<file path="config.mk">
export PLATFORM = asap7
export DESIGN_NAME = progmem_loader
export DESIGN_NICKNAME = d
export VERILOG_FILES = /design/src/rtl/progmem_loader_pkg.sv /design/src/rtl/progmem_loader.sv
export SDC_FILE = /design/constraint.sdc
export NUM_CORES = 1
export LEC_CHECK = 0
export ABC_AREA = 1
export ABC_CLOCK_PERIOD_IN_PS = 490
export BUFFER_PORTS_ARGS = -buffer_cell BUFx2_ASAP7_75t_R
export CAP_MARGIN = 15
export CORE_UTILIZATION = 50
export CORNER = TC
export DETAILED_ROUTE_END_ITERATION = 8
export GPL_ROUTABILITY_DRIVEN = 0
export PLACE_DENSITY = 0.72
export SYNTH_ARGS = -nofsm -noshare
export SYNTH_HDL_FRONTEND = slang
export SYNTH_SLANG_ARGS = --single-unit
export TNS_END_PERCENT = 5
</file>
<file path="constraint.sdc">
# times in ps, capacitances in fF
create_clock -name i_clk -period 490 [get_ports i_clk]
set_input_delay 49 -clock i_clk [delete_from_list [all_inputs] [get_ports i_clk]]
set_output_delay 49 -clock i_clk [all_outputs]
set_load 5 [all_outputs]
</file>
<file path="src/rtl/progmem_loader_pkg.sv">
// Shared types and constants for the program-memory loader.
package progmem_loader_pkg;

  typedef enum logic [2:0] {
    IDLE  = 3'd0,
    HI    = 3'd1,
    LO    = 3'd2,
    WRITE = 3'd3,
    CHECK = 3'd4,
    DONE  = 3'd5
  } loader_state_t;

  localparam int PROG_DEPTH = 32;
  localparam int PROG_LEN_W = 6;

endpackage

</file>
<file path="src/rtl/progmem_loader.sv">
// Byte-stream writer for the program memory: assembles {hi,lo} instructions,
// holds the CPU clock-enable low while loading and checks a trailing XOR sum.
module progmem_loader
  import progmem_loader_pkg::*;
#(
  parameter int ADDR_W  = 5,
  parameter int INSTR_W = 16,
  parameter int BYTE_W  = 8
) (
  input  logic               i_clk,
  input  logic               i_rst,
  input  logic               i_start,
  input  logic               i_abort,
  input  logic [ADDR_W:0]    i_len,
  input  logic [BYTE_W-1:0]  i_byte,
  input  logic               i_valid,
  output logic               o_ready,
  output logic               o_wr_en,
  output logic [ADDR_W-1:0]  o_wr_addr,
  output logic [INSTR_W-1:0] o_wr_data,
  output logic               o_cpu_ce,
  output logic               o_busy,
  output logic               o_done,
  output logic               o_error
);

  localparam int LEN_W = ADDR_W + 1;
  localparam logic [LEN_W-1:0] DEPTH = LEN_W'(1 << ADDR_W);

  loader_state_t      state, next;
  logic [BYTE_W-1:0]  hi;
  logic [BYTE_W-1:0]  csum;
  logic [ADDR_W-1:0]  addr;
  logic [LEN_W-1:0]   count;
  logic [LEN_W-1:0]   len;
  logic               xfer;
  logic               len_ok;
  logic               in_load;
  logic               next_load;

  assign xfer    = i_valid & o_ready;
  assign len_ok  = (i_len != '0) && (i_len <= DEPTH);
  assign in_load = (state == HI) || (state == LO) || (state == WRITE) || (state == CHECK);

  // Abort outranks any same-cycle transfer, which also drops a pending write.
  always_comb begin
    next = state;
    case (state)
      IDLE:    if (i_start) next = len_ok ? HI : DONE;
      HI:      if (i_abort) next = DONE; else if (xfer) next = LO;
      LO:      if (i_abort) next = DONE; else if (xfer) next = WRITE;
      WRITE:   if (i_abort) next = DONE;
               else next = (count + 1'b1 == len) ? CHECK : HI;
      CHECK:   if (i_abort || xfer) next = DONE;
      DONE:    next = IDLE;
      default: next = IDLE;
    endcase
  end

  assign next_load = (next == HI) || (next == LO) || (next == WRITE) || (next == CHECK);

  always_ff @(posedge i_clk or negedge i_rst) begin
    if (!i_rst) begin
      state     <= IDLE;
      o_ready   <= 1'b0;
      o_wr_en   <= 1'b0;
      o_wr_addr <= '0;
      o_wr_data <= '0;
      o_cpu_ce  <= 1'b1;
      o_busy    <= 1'b0;
      o_done    <= 1'b0;
      o_error   <= 1'b0;
      hi        <= '0;
      csum      <= '0;
      addr      <= '0;
      count     <= '0;
      len       <= '0;
    end else begin
      // Status outputs are registered views of the state being entered.
      state    <= next;
      o_ready  <= (next == HI) || (next == LO) || (next == CHECK);
      o_wr_en  <= (next == WRITE);
      o_busy   <= next_load;
      o_cpu_ce <= !next_load;
      o_done   <= (next == DONE);

      case (state)
        IDLE: if (i_start) begin
          if (len_ok) begin
            len     <= i_len;
            addr    <= '0;
            count   <= '0;
            csum    <= '0;
            o_error <= 1'b0;
          end else begin
            o_error <= 1'b1;
          end
        end
        HI: if (!i_abort && xfer) begin
          hi   <= i_byte;
          csum <= csum ^ i_byte;
        end
        LO: if (!i_abort && xfer) begin
          o_wr_data <= {hi, i_byte};
          o_wr_addr <= addr;
          csum      <= csum ^ i_byte;
        end
        WRITE: begin
          addr  <= addr + 1'b1;
          count <= count + 1'b1;
        end
        CHECK: if (!i_abort && xfer) o_error <= (i_byte != csum);
        default: ;
      endcase

      if (in_load && i_abort) o_error <= 1'b1;
    end
  end

endmodule
</file>
# --- Word-level counts from Yosys, hierarchy flattened ---
# Index checks and enable logic that the tools add are counted.
# W data, S select, Z words.
totals:
  mem_count: 0
  romBits: 0
  mem_bits_rw: 0
  latch_bits: 0
  register_bits: 63
  elab_cells: 85
classes:
  mul: 0
  n_eq_ne: 16
  n_shift: 0
  add_sub_neg: 2
  n_lt_le_gt_ge: 1
  reduce_logical: 25
  n_mux: 25
  div: 0
  bitwise_logic: 2
ops:
  columns: ["op", "count"]
  rows:
  - ["$mux W3", 9]
  - ["$mux W8", 3]
  - ["$pmux W8 S2", 1]
  - ["$pmux W3 S5", 1]
  - ["$eq A3 B2 Y1 const B", 4]
  - ["$mux W6", 2]
  - ["$pmux W6 S2", 1]
  - ["$mux W5", 2]
  - ["$pmux W5 S2", 1]
  - ["$eq A3 B3 Y1 const B", 3]
  - ["$reduce_and A3 Y1", 3]
  - ["$logic_or A1 B1 Y1", 8]
  - ["$ne A8 B8 Y1", 1]
  - ["$xor A8 B8 Y8", 1]
  - ["$add A6 B1 Y6 const B", 1]
  - ["$eq A3 B1 Y1 const B", 2]
  - ["$eq A6 B6 Y1", 1]
  - ["$le A6 B6 Y1 const B", 1]
  - ["$reduce_bool A6 Y1", 1]
  - ["$add A5 B1 Y5 const B", 1]
  - ["$mux W1", 4]
  - ["$ne A2 B2 Y1 const B", 2]
  - ["$reduce_and A2 Y1", 2]
  - ["$reduce_and A4 Y1", 1]
  - ["11 further kinds", 15]

# --- Longest topological paths before layout ---
# Gate-level depths: netlist of run 1.
depth:
  ltp_word: 10
  mapped_depth: 12

# --- Least setup slack after synthesis of run 1 ---
# OpenSTA, ideal clock, no wires.
synth_path:
  path_type: "register -> register"
  start: "reg, netlist name count[0]"
  end: "reg o_wr_addr[0]"
  setup_time_ps: 26.9
  path_stages_with_launch: 12
  setup_slack_ps: 120.5
  arrival_ps: 342.5
  path_cell_list: "DFFASRHQNx1 -> NOR2x2 -> NAND2x1 -> XOR2x2 -> XNOR2x1 -> NOR2x1 -> NAND3x1 -> AOI21x1 -> NOR2x2 -> BUFx12f -> NAND2x2 -> OAI21x1"
synth_rtl:
  columns: ["element", "line", "source"]
  rows:
  - ["end signal: assignment", "progmem_loader.sv:105", "o_wr_addr <= addr;"]
  - ["end: declaration", "progmem_loader.sv:19", "output logic [ADDR_W-1:0] o_wr_addr,"]

==> results of run 1 <==
-- cells by family (layout without fill, tap and decap cells) --
| kind of cell | Yosys count | after routing |
|---|---|---|
| AOI/OAI and AO/OA | 84 | 84 |
| xor gates and xnor gates | 19 | 19 |
| buffers and inverters | 88 | 151 |
| and+or+nand+nor | 100 | 100 |
| DFF | 63 | 63 |
| other | 1 | 63 |
-- power by group --
group / total [mW] / internal, mW / leakage, nW / switching, mW
Sequential: 0.281 / 0.228 / 10.5 / 0.0531
Clock: 0.107 / 0.0538 / 1.94 / 0.0532
Combinational: 0.367 / 0.145 / 26.7 / 0.221
-- cell usage after synthesis --
master	count	area [sq um]
AO21x1	26	2.27
NAND2x2	20	2.92
AND3x1	18	1.57
AO221x1	1	0.146
XNOR2x2	10	1.60
INVx2	3	0.175
XOR2x1	2	0.350
BUFx2	7	0.510
BUFx4f	1	0.117
OA21x2	1	0.102
OR3x1	1	0.0875
OR5x1	2	0.233
AOI21x1	13	1.52
BUFx12f	2	0.525
XOR2x2	6	0.962
OR2x2	1	0.0875
NAND3x2	1	0.292
NAND3x1	4	0.642
NOR2x2	3	0.437
DFFASRHQNx1	63	23.9
XNOR2x1	1	0.175
OR4x1	1	0.102
OAI21x1	29	3.38
NAND2x1	25	2.19
AO22x1	3	0.394
AO32x1	10	1.17
NOR2x1	18	1.57
AND2x2	5	0.437
INVx1	74	3.24
AOI22x1	1	0.146
TIEHIx1	1	0.0437
BUFx6f	1	0.146
NOR3x1	1	0.160
-- registers in the layout (all words and copies together) (netlist names) --
signal,count
o_wr_data,16
hi,8
o_error,1
csum,8
addr,5
o_done,1
len,6
o_wr_en,1
state,3
o_wr_addr,5
o_cpu_ce,1
o_busy,1
count,6
o_ready,1
-- stage by stage --
stage | power [mW] | cell area, sq um | instances | utilization, % | worst slack (ps)
floorplan | 0.586 | 54.3 | 417 | - | 121
global placement | 0.649 | 59.0 | 530 | 58.5 | 86.2
detailed placement | 0.654 | 59.0 | 530 | 58.5 | 80.0
CTS | 0.758 | 60.9 | 549 | 60.4 | 79.1
global route | 0.784 | 61.3 | 554 | 60.7 | 61.4
finish | 0.755 | 61.3 | 554 | 60.7 | 77.7
-- path summary, 6_finish.rpt --
kind	startpoint	end	slack, ps	cells past startpoint
max reg2reg	count[0]	o_wr_data[6]	78	11
min in group asynchronous	i_rst	o_done	13	3
min reg2reg	o_wr_data[7]	o_wr_data[7]	55	1
min	i_len[5]	len[5]	6	2
max in group asynchronous	i_rst	o_wr_addr[1]	361	4
max	count[0]	o_wr_data[6]	78	11
-- what timing repair did --
item / in CTS / in global routing
hold endpoints to repair: 13 / 5
setup endpoints to repair: 0 / 0
hold buffers: 3 / 5
-- worst register-to-register path, stage delays in order, from the launching register on --
cell,delay (ps)
DFFASRHQNx1,85
NOR2x2,39
XOR2x1,39
XOR2x1,30
NAND2x1,16
NOR2x1,17
NAND3x1,22
AOI21x1,24
NOR2x2,40
BUFx10,46
NAND2x1,25
OAI21x1,10
-- final cells by class --
type                            instances  area, sq um
Fill cell                             572         39.6
Sequential cell                        63         23.9
Multi-Input combinational cell        203         22.9
Timing Repair Buffer                   58         4.48
Inverter                               77         3.41
Tie cell                               63         2.76
Tap cell                               74         2.16
Clock buffer                           15         1.56
Clock inverter                          1       0.0875
-- metal layers --
layer  vias to the layer above  GRT usage [%]
M7                           -              0
M1                        1293              -
M4                          23           2.20
M6                           0              0
M5                           0           2.53
M2                        1777           18.0
M3                         166           13.2
==> metrics.cfg, run 1 <==
[drt]
wl_m2_microns = 346
wl_microns = 831
routedWlPerCell_microns = 1.50
route.detailed.drc = 0
wl_m4_microns = 72
m3_length_microns = 391
top_layer_used = M5
ant_nets = 0
first_pass_iters = 3
vias_per_cell = 5.88
vias = 3259
drt_iter0_drc = 87

[die]
die_y_microns = 12.2
row_count = 37
ios = 46
core_sq_um = 101
initial_core_util_pct = 51.1
dieArea_sq_um = 148
die_w_microns = 12.2

[worst_setup_path]
slowest_delay_ps = 85
worstPathBufferInverterCount = 1
cp-start-kind = register
arrival_ps = 454
required_ps = 532
cp_slowest_cell = DFFASRHQNx1
worstSetupPathType = reg -> reg
crit_path_max_fanout = 22
cp_top_family = simple AND/OR/NAND/NOR gates
crit_path_end_kind = register
path_cells = NOR2x2, XOR2x1, XOR2x1, NAND2x1, NOR2x1, NAND3x1, AOI21x1, NOR2x2, BUFx10, NAND2x1, OAI21x1

[grt]
grt_pass1_vias = 3069
grt_overflow_total = 0
grt_pass1_wl_microns = 1410
grt_max_degree = 51
grt_util_all_layers_pct = 7.24

[synthesis]
yosys_warnings = 1
synth-xor-area-share_pct = 5.99
syn_area_per_cell_sq_um = 0.145
synth_compound_area_share_pct = 17.7
synthAdderAreaFrac_pct = 0
syn_area_sq_um = 51.6
ys_seq_area_share_pct = 46.3
synth.distinct_cells = 33
synth_comb_area_leader = simple AND/OR/NAND/NOR gates
yosys.area_share.simple_pct = 20.8
synth-seq-cells = 63
netlist_instances = 355

[power_and_ir_drop]
p_leak_nw = 39.2
peakVddDrop_uv = 3320
p_per_area_mw_per_mm2 = 12300

[clock_tree]
clk_pin_slew_ps = 31
cts_max_level = 3
post_cts.repair.setup_buffers = 0
cts-resized-gates = 0
clk_latency_ps = 62
cts_tree = built
cts.sinks = 63
clockRootBuffer = BUFx2
cts_max_path_buffers = 2
cts_buffers = 9

[cells_and_area]
area_growth_syn_to_layout_pct = 18.8
antenna_cells = 0
nets = 494
final_common_cell = INVx1
final_cell_mix = 74 x INVx1, 64 x BUFx2, 63 x DFFASRHQNx1, 63 x TIEHIx1, 29 x OAI21x1
drive_above_1_share_pct = 25.8

[timing]
finalCritPeriodShare_pct = 84.1
final_hold_viol_count = 0
maxSlewHeadroom_pct = 50.3
drv_slew = 0
max_freq_mhz = 2430
setup_viol = 0
tightest_slew_ps = 159
grt_setup_unrepaired = no
fin_worst_hold_slack_ps = 6.35
finClkSkew_ps = 5.84
period_needed_ps = 412
setup_tns_ps = 0

[run_status]
outcome = completed

[worst_hold_path]
min-delay-path-class = in -> reg

[placement]
port_buffers = 45
dpl.hpwl_microns = 645

[job]
cap_violations = 0

Note: power is estimated with default switching activity, not from simulation.
==> inputs of run 2 (changes only) <==
--- a/config.mk
+++ b/config.mk
@@ -5,8 +5,8 @@
 export SDC_FILE = /design/constraint.sdc
 export NUM_CORES = 1
 export LEC_CHECK = 0
-export ABC_AREA = 1
-export ABC_CLOCK_PERIOD_IN_PS = 490
+export ABC_AREA = 0
+export ABC_CLOCK_PERIOD_IN_PS = 430
 export BUFFER_PORTS_ARGS = -buffer_cell BUFx2_ASAP7_75t_R
 export CAP_MARGIN = 15
 export CORE_UTILIZATION = 50
==> constraint.sdc (replaced) <==
# times in ps, capacitances in fF
create_clock -name i_clk -period 430 [get_ports i_clk]
set_input_delay 43 -clock i_clk [delete_from_list [all_inputs] [get_ports i_clk]]
set_output_delay 43 -clock i_clk [all_outputs]
set_load 5 [all_outputs]
==> run 2 against run 1 <==
Non-clock buffer count rose by 7. Count of clock-buffer cells in the layout down 5. Utilization increased by 0.38 points. Largest cell class unchanged. Largest power group unchanged.
==> metrics.cfg, run 2 <==
[clock_tree]
cts.sinks = 63  ; unchanged
clk_pin_slew_ps = 36  ; +5 ps
clockRootBuffer = BUFx2
cts_buffers = 9  ; unchanged
cts_max_path_buffers = 2  ; unchanged
cts-resized-gates = 0  ; unchanged
cts_hold_buffers = 10  ; +7
post_cts.repair.setup_buffers = 0  ; unchanged
cts_tree = built
cts_max_level = 3  ; unchanged
clk_latency_ps = 65  ; +3 ps

[timing]
final_hold_viol_count = 0  ; unchanged
finClkSkew_ps = 6.13  ; +0.297 ps
setup_tns_ps = 0  ; unchanged
max_freq_mhz = 2420  ; -0.24%
drv_slew = 0  ; unchanged
tightest_slew_ps = 198  ; +39.3 ps
finalCritPeriodShare_pct = 96.1  ; +12 points
maxSlewHeadroom_pct = 38.0  ; -12 points
layout_setup_ws_ps = 16.7  ; -61.0 ps
setup_viol = 0  ; unchanged
period_needed_ps = 413  ; +0.991 ps
grt_setup_unrepaired = no
fin_worst_hold_slack_ps = 9.21  ; +2.86 ps

[grt]
grt_util_all_layers_pct = 7.99  ; +0.74 points
grt_max_degree = 43  ; -16%
grt_pass1_vias = 3113  ; +1.4%
grt_overflow_total = 0  ; unchanged
grt_pass1_wl_microns = 1410  ; unchanged

[power_and_ir_drop]
p_leak_nw = 38.3  ; -2.2%
pwr-share-comb_pct = 48.5  ; about the same
intPower_mw = 0.485  ; +14%
power.total_mw = 0.822  ; +8.9%
p_per_area_mw_per_mm2 = 14100  ; +14%
power.switching_mw = 0.336  ; +2.7%
p_sw_share_pct = 40.9  ; -2.5 points
clkPwrFrac_pct = 12.8  ; -1.4 points
peakVddDrop_uv = 4500  ; +36%
p_seq_share_pct = 38.6  ; +1.3 points

[worst_setup_path]
required_ps = 477  ; -55 ps
crit_path_max_fanout = 35  ; +59%
cp-start-kind = register
crit_path_end_kind = register
slowest_delay_ps = 85  ; about the same
crit_top_cell = OA21x2
cp_slowest_cell = DFFASRHQNx1
worstReg2RegStart = count[2]
cp_top_family = simple AND/OR/NAND/NOR gates
worst-r2r-cell-count = 9  ; -2
path_cells = OR5x1, XNOR2x1, OR3x1, AO21x1, OA21x2, NAND2x2, INVx4, NAND2x1, OA21x2
worstSetupPathType = reg -> reg
worstPathBufferInverterCount = 1  ; unchanged
r2r_setup_slack_ps = 17  ; -61 ps
rr_endpoint = o_wr_addr[1]
arrival_ps = 460  ; +6 ps

[drt]
routedWlPerCell_microns = 1.62  ; +7.8%
wl_microns = 849  ; +2.2%
vias_per_cell = 6.26  ; +6.3%
m3_length_microns = 411  ; +5.1%
vias = 3284  ; +0.77%
wl_m2_microns = 320  ; -7.5%
drt_iter0_drc = 98  ; +13%
route.detailed.drc = 0  ; unchanged
ant_nets = 0  ; unchanged
first_pass_iters = 3  ; unchanged
wl_m4_microns = 82  ; +14%

[worst_hold_path]
min-delay-path-class = in -> reg
hold_start = i_abort
whs_path_depth = 3  ; +1
hold_end = state[2]

[cells_and_area]
final_core_util_pct = 61.1  ; +0.38 points
final_common_cell = BUFx2
nets = 467  ; -5.5%
area_growth_syn_to_layout_pct = 19.9
antenna_cells = 0  ; unchanged
nFillCells = 504  ; -12%
largest_register_ffs = 16  ; unchanged
reg_top3 = o_wr_data x16, csum x8, hi x8
drive_above_1_share_pct = 33.8  ; +7.9 points
final_cell_mix = 68 x BUFx2, 63 x DFFASRHQNx1, 63 x TIEHIx1
regMostFlops = o_wr_data

[die]
dieArea_sq_um = 141  ; -4.7%
die_w_microns = 11.9  ; -2.4%
ios = 46  ; unchanged
initial_core_util_pct = 51.0  ; -0.17 points
die_y_microns = 11.9  ; -2.4%
core_sq_um = 95.5  ; -5.3%
row_count = 36  ; -2.7%

[placement]
dpl.hpwl_microns = 622  ; -3.6%
place_ws_ps = 32.7  ; -47.3 ps
port_buffers = 45  ; unchanged

[synthesis]
ys_seq_area_share_pct = 49.1  ; +2.8 points
yosysMostFrequentCell = DFFASRHQNx1
synth_flop_cell = DFFASRHQNx1
synth.distinct_cells = 34  ; +3.0%
synthDominantCellAreaShare_pct = 49.1  ; +2.8 points
synth_area_leaders = DFFASRHQNx1 49%, OA21x2 6.7%, AO21x1 5.2%
syn_area_sq_um = 48.7  ; -5.6%
ys_async_sr_fraction_pct = 100  ; unchanged
yosysTopAreaCell = DFFASRHQNx1
yosys_warnings = 1  ; unchanged
ys_top_cells_by_count = 63 x DFFASRHQNx1, 44 x INVx1, 32 x OA21x2, 29 x AO21x1, 25 x NAND2x1
synth_comb_area_leader = compound AO/OA/AOI/OAI gates
synth-xor-area-share_pct = 6.65  ; +0.66 points
synth-seq-cells = 63  ; unchanged
yosys.area_share.simple_pct = 17.6  ; -3.2 points
syn_area_per_cell_sq_um = 0.150  ; +3.1%
netlist_instances = 325  ; -8.5%
synthAdderAreaFrac_pct = 0  ; unchanged
synth_compound_area_share_pct = 19.4  ; +1.7 points

[run_status]
outcome = completed

[job]
cap_violations = 0  ; unchanged

run 2: worst max path at each step:
| stage | start | endpoint | cells after the start |
|---|---|---|---|
| final | count[2] | o_wr_addr[1] | 9 |
| after global placement | count[2] | o_wr_addr[0] | 9 |
| after floorplan | count[2] | o_wr_addr[2] | 11 |
| after CTS | count[3] | o_wr_addr[1] | 9 |
| after detailed placement | count[2] | o_wr_addr[1] | 9 |
| after global routing | count[2] | o_wr_addr[1] | 9 |
run 2: power by group through the flow:
stage | combinational [mW] | clock, mW | sequential, mW
after floorplan | 0.344 | 0 | 0.310
after global placement | 0.392 | 0 | 0.323
after detailed placement | 0.396 | 0 | 0.324
after CTS | 0.399 | 0.107 | 0.318
after global routing | 0.416 | 0.113 | 0.323
final | 0.399 | 0.105 | 0.318
run 2: cell families (layout without fill, tap and decap cells):
group	count (synthesis)	in the layout
DFF	63	63
AOI/OAI and AO/OA	89	89
xor gates and xnor gates	20	20
buffers and inverters	60	126
other	1	63
and+or+nand+nor	92	92
run 2: through the flow:
step | instance area, sq um | instances
floorplan | 51.4 | 387
global placement | 55.8 | 495
detailed placement | 55.8 | 495
CTS | 58.1 | 521
global route | 58.4 | 525
finish | 58.4 | 525
run 2: layer usage:
metal | up-vias | GRT usage [%] | part of all wire, %
M6 | 0 | 0 | 0
M5 | 0 | 2.83 | 4.0
M1 | 1252 | - | -
M7 | - | 0 | 0
M2 | 1818 | 17.9 | 38
M4 | 39 | 2.73 | 9.7
M3 | 175 | 15.9 | 48
run 2: worst min-delay path: stages:
cell,delay (ps)
BUFx2,23
AOI22x1,14
OAI21x1,11
run 2: area by class of cell:
| cell class | instances | area, sq um | share of cell area [%] |
|---|---|---|---|
| Clock buffer | 10 | 0.831 | 1.42 |
| Clock inverter | 6 | 0.729 | 1.25 |
| Tie cell | 63 | 2.76 | 4.72 |
| Multi-Input combinational cell | 201 | 21.3 | 36.4 |
| Tap cell | 72 | 2.10 | 3.60 |
| Sequential cell | 63 | 23.9 | 40.9 |
| Inverter | 45 | 2.01 | 3.45 |
| Timing Repair Buffer | 65 | 4.83 | 8.26 |
==> inputs of run 3 (changes only) <==
--- a/config.mk
+++ b/config.mk
@@ -7,13 +7,13 @@
 export LEC_CHECK = 0
 export ABC_AREA = 0
 export ABC_CLOCK_PERIOD_IN_PS = 430
-export BUFFER_PORTS_ARGS = -buffer_cell BUFx2_ASAP7_75t_R
 export CAP_MARGIN = 15
 export CORE_UTILIZATION = 50
 export CORNER = TC
 export DETAILED_ROUTE_END_ITERATION = 8
+export DONT_BUFFER_PORTS = 1
 export GPL_ROUTABILITY_DRIVEN = 0
-export PLACE_DENSITY = 0.72
+export PLACE_DENSITY = 0.68
 export SYNTH_ARGS = -nofsm -noshare
 export SYNTH_HDL_FRONTEND = slang
 export SYNTH_SLANG_ARGS = --single-unit
==> run 3 against run 2 <==
Global-route usage down 0.22 points. Wire length down 0.59%. Critical path type unchanged. Via count down 2.6%. Non-clock buffer count down 28. Critical path depth unchanged. Cell area down 2.9%. Largest cell class unchanged. Utilization down 1.8 points. Register-to-register slack about the same. Sequential share of layout area up 1.2 points. Critical endpoint is now o_wr_addr[0]. Sequential power about the same.
==> metrics.cfg, run 3 (synthesized netlist as in run 2, its figures left out) <==
[timing]
maxSlewHeadroom_pct = 61.8  ; +24 points
tightest_slew_ps = 122  ; -76.2 ps
setup_viol = 0  ; unchanged
max_freq_mhz = 2430  ; +0.24%
grt_setup_unrepaired = no
drv_slew = 0  ; unchanged
finalCritPeriodShare_pct = 95.9  ; -0.23 points
final_hold_viol_count = 0  ; unchanged
finClkSkew_ps = 5.51  ; -0.627 ps
period_needed_ps = 412  ; -0.986 ps
setup_tns_ps = 0  ; unchanged

[worst_setup_path]
critPathLaunch = count[2]
r2r_setup_slack_ps = 18  ; about the same
arrival_ps = 457  ; -3 ps
worstSetupPathType = reg -> reg
worstReg2RegStart = count[2]
worst-r2r-cell-count = 9  ; unchanged
cp-start-kind = register
crit_path_end_kind = register
required_ps = 475  ; -2 ps
rr_endpoint = o_wr_addr[0]
crit_end = o_wr_addr[0]
crit_path_max_fanout = 35  ; unchanged

[grt]
grt_pass1_wl_microns = 1370  ; -3.0%
grt_pass1_vias = 2907  ; -6.6%
grt_max_degree = 64  ; +49%
grt_util_all_layers_pct = 7.76  ; -0.22 points
grt_overflow_total = 0  ; unchanged

[drt]
first_pass_iters = 4  ; +1
vias_per_cell = 6.43  ; +2.9%
top_layer_used = M5
drt_iter0_drc = 72  ; -27%
wl_m2_microns = 312  ; -2.5%
routedWlPerCell_microns = 1.70  ; +5.0%
m3_length_microns = 411  ; unchanged
wl_microns = 844  ; -0.59%
ant_nets = 0  ; unchanged
wl_m4_microns = 93  ; +13%
route.detailed.drc = 0  ; unchanged
vias = 3198  ; -2.6%

[clock_tree]
post_cts.repair.setup_buffers = 0  ; unchanged
cts_max_path_buffers = 2  ; unchanged
clk_pin_slew_ps = 33  ; -3 ps
cts.sinks = 63  ; unchanged
cts_tree = built
cts_buffers = 9  ; unchanged
cts_hold_buffers = 24  ; +14
clk_latency_ps = 63  ; -2 ps
clockRootBuffer = BUFx2
cts_max_level = 3  ; unchanged

[die]
ios = 46  ; unchanged
dieArea_sq_um = 141  ; unchanged
die_w_microns = 11.9  ; unchanged
die_y_microns = 11.9  ; unchanged
core_sq_um = 95.5  ; unchanged
row_count = 36  ; unchanged
initial_core_util_pct = 51.0  ; unchanged

[run_status]
outcome = completed

[cells_and_area]
regMostFlops = o_wr_data
nFillCells = 498  ; -1.2%
reg_top3 = o_wr_data x16, csum x8, hi x8
area_growth_syn_to_layout_pct = 16.5
design_area_sq_um = 56.7  ; -2.9%
nets = 439  ; -6.0%
drive_above_1_share_pct = 29.4  ; -4.4 points
antenna_cells = 0  ; unchanged
final_cell_mix = 63 x DFFASRHQNx1, 63 x TIEHIx1, 44 x INVx1
largest_register_ffs = 16  ; unchanged

[power_and_ir_drop]
p_per_area_mw_per_mm2 = 14500  ; +2.9%
peakVddDrop_uv = 4240  ; -5.8%
p_leak_nw = 37.1  ; -3.2%

[placement]
port_buffers = 0  ; -100%
dpl.hpwl_microns = 588  ; -5.4%
placed_area_sq_um = 52.4  ; -6.2%

[worst_hold_path]
min-delay-path-class = in -> reg

[job]
cap_violations = 0  ; unchanged

[run 3: routing by layer]
layer | GRT usage (%) | vias to the layer above
M6 | 0 | 0
M2 | 17.6 | 1755
M4 | 3.26 | 34
M1 | - | 1196
M5 | 2.38 | 0
M3 | 15.1 | 213
M7 | 0 | -
[run 3: worst min-delay path by stage]
| stage | from | endpoint | slack (ps) | cells after the start |
|---|---|---|---|---|
| finish | i_byte[1] | csum[1] | 5 | 3 |
| floorplan | i_rst | o_cpu_ce | 16 | 0 |
| CTS | i_byte[2] | csum[2] | 0.7 | 3 |
| detailed placement | i_rst | o_wr_data[1] | 23 | 0 |
| global route | i_byte[1] | csum[1] | 0.7 | 3 |
| global placement | i_rst | o_wr_data[1] | 23 | 0 |
[run 3: power breakdown]
group	switching (mW)	internal, mW	total, mW
Clock	0.0649	0.0715	0.136
Sequential	0.0597	0.259	0.318
Combinational	0.197	0.170	0.367
[run 3: per-stage QoR]
stage	utilization, %	power [mW]	hold WS (ps)	setup WS, ps	instances
detailed placement	54.8	0.671	23.3	29.8	448
global placement	54.8	0.668	23.2	33.3	448
floorplan	-	0.654	16.3	48.7	387
finish	59.4	0.822	5.00	17.7	497
global route	59.4	0.850	0.673	6.60	497
CTS	58.7	0.823	0.709	22.4	488
[run 3: critical path, cell delays in order (launching register included)]
cell	delay, ps
DFFASRHQNx1	85
OR5x1	66
XNOR2x1	27
OR3x1	27
AO21x1	27
OA21x2	35
NAND2x2	30
INVx4	39
NAND2x1	22
OA21x2	24
[run 3: layout make-up]
class	count	area [sq um]	area share (%)
Inverter	45	2.01	3.55
Clock inverter	2	0.175	0.308
Tap cell	72	2.10	3.70
Tie cell	63	2.76	4.86
Multi-Input combinational cell	201	21.3	37.5
Sequential cell	63	23.9	42.1
Timing Repair Buffer	37	2.86	5.04
Clock buffer	14	1.68	2.96
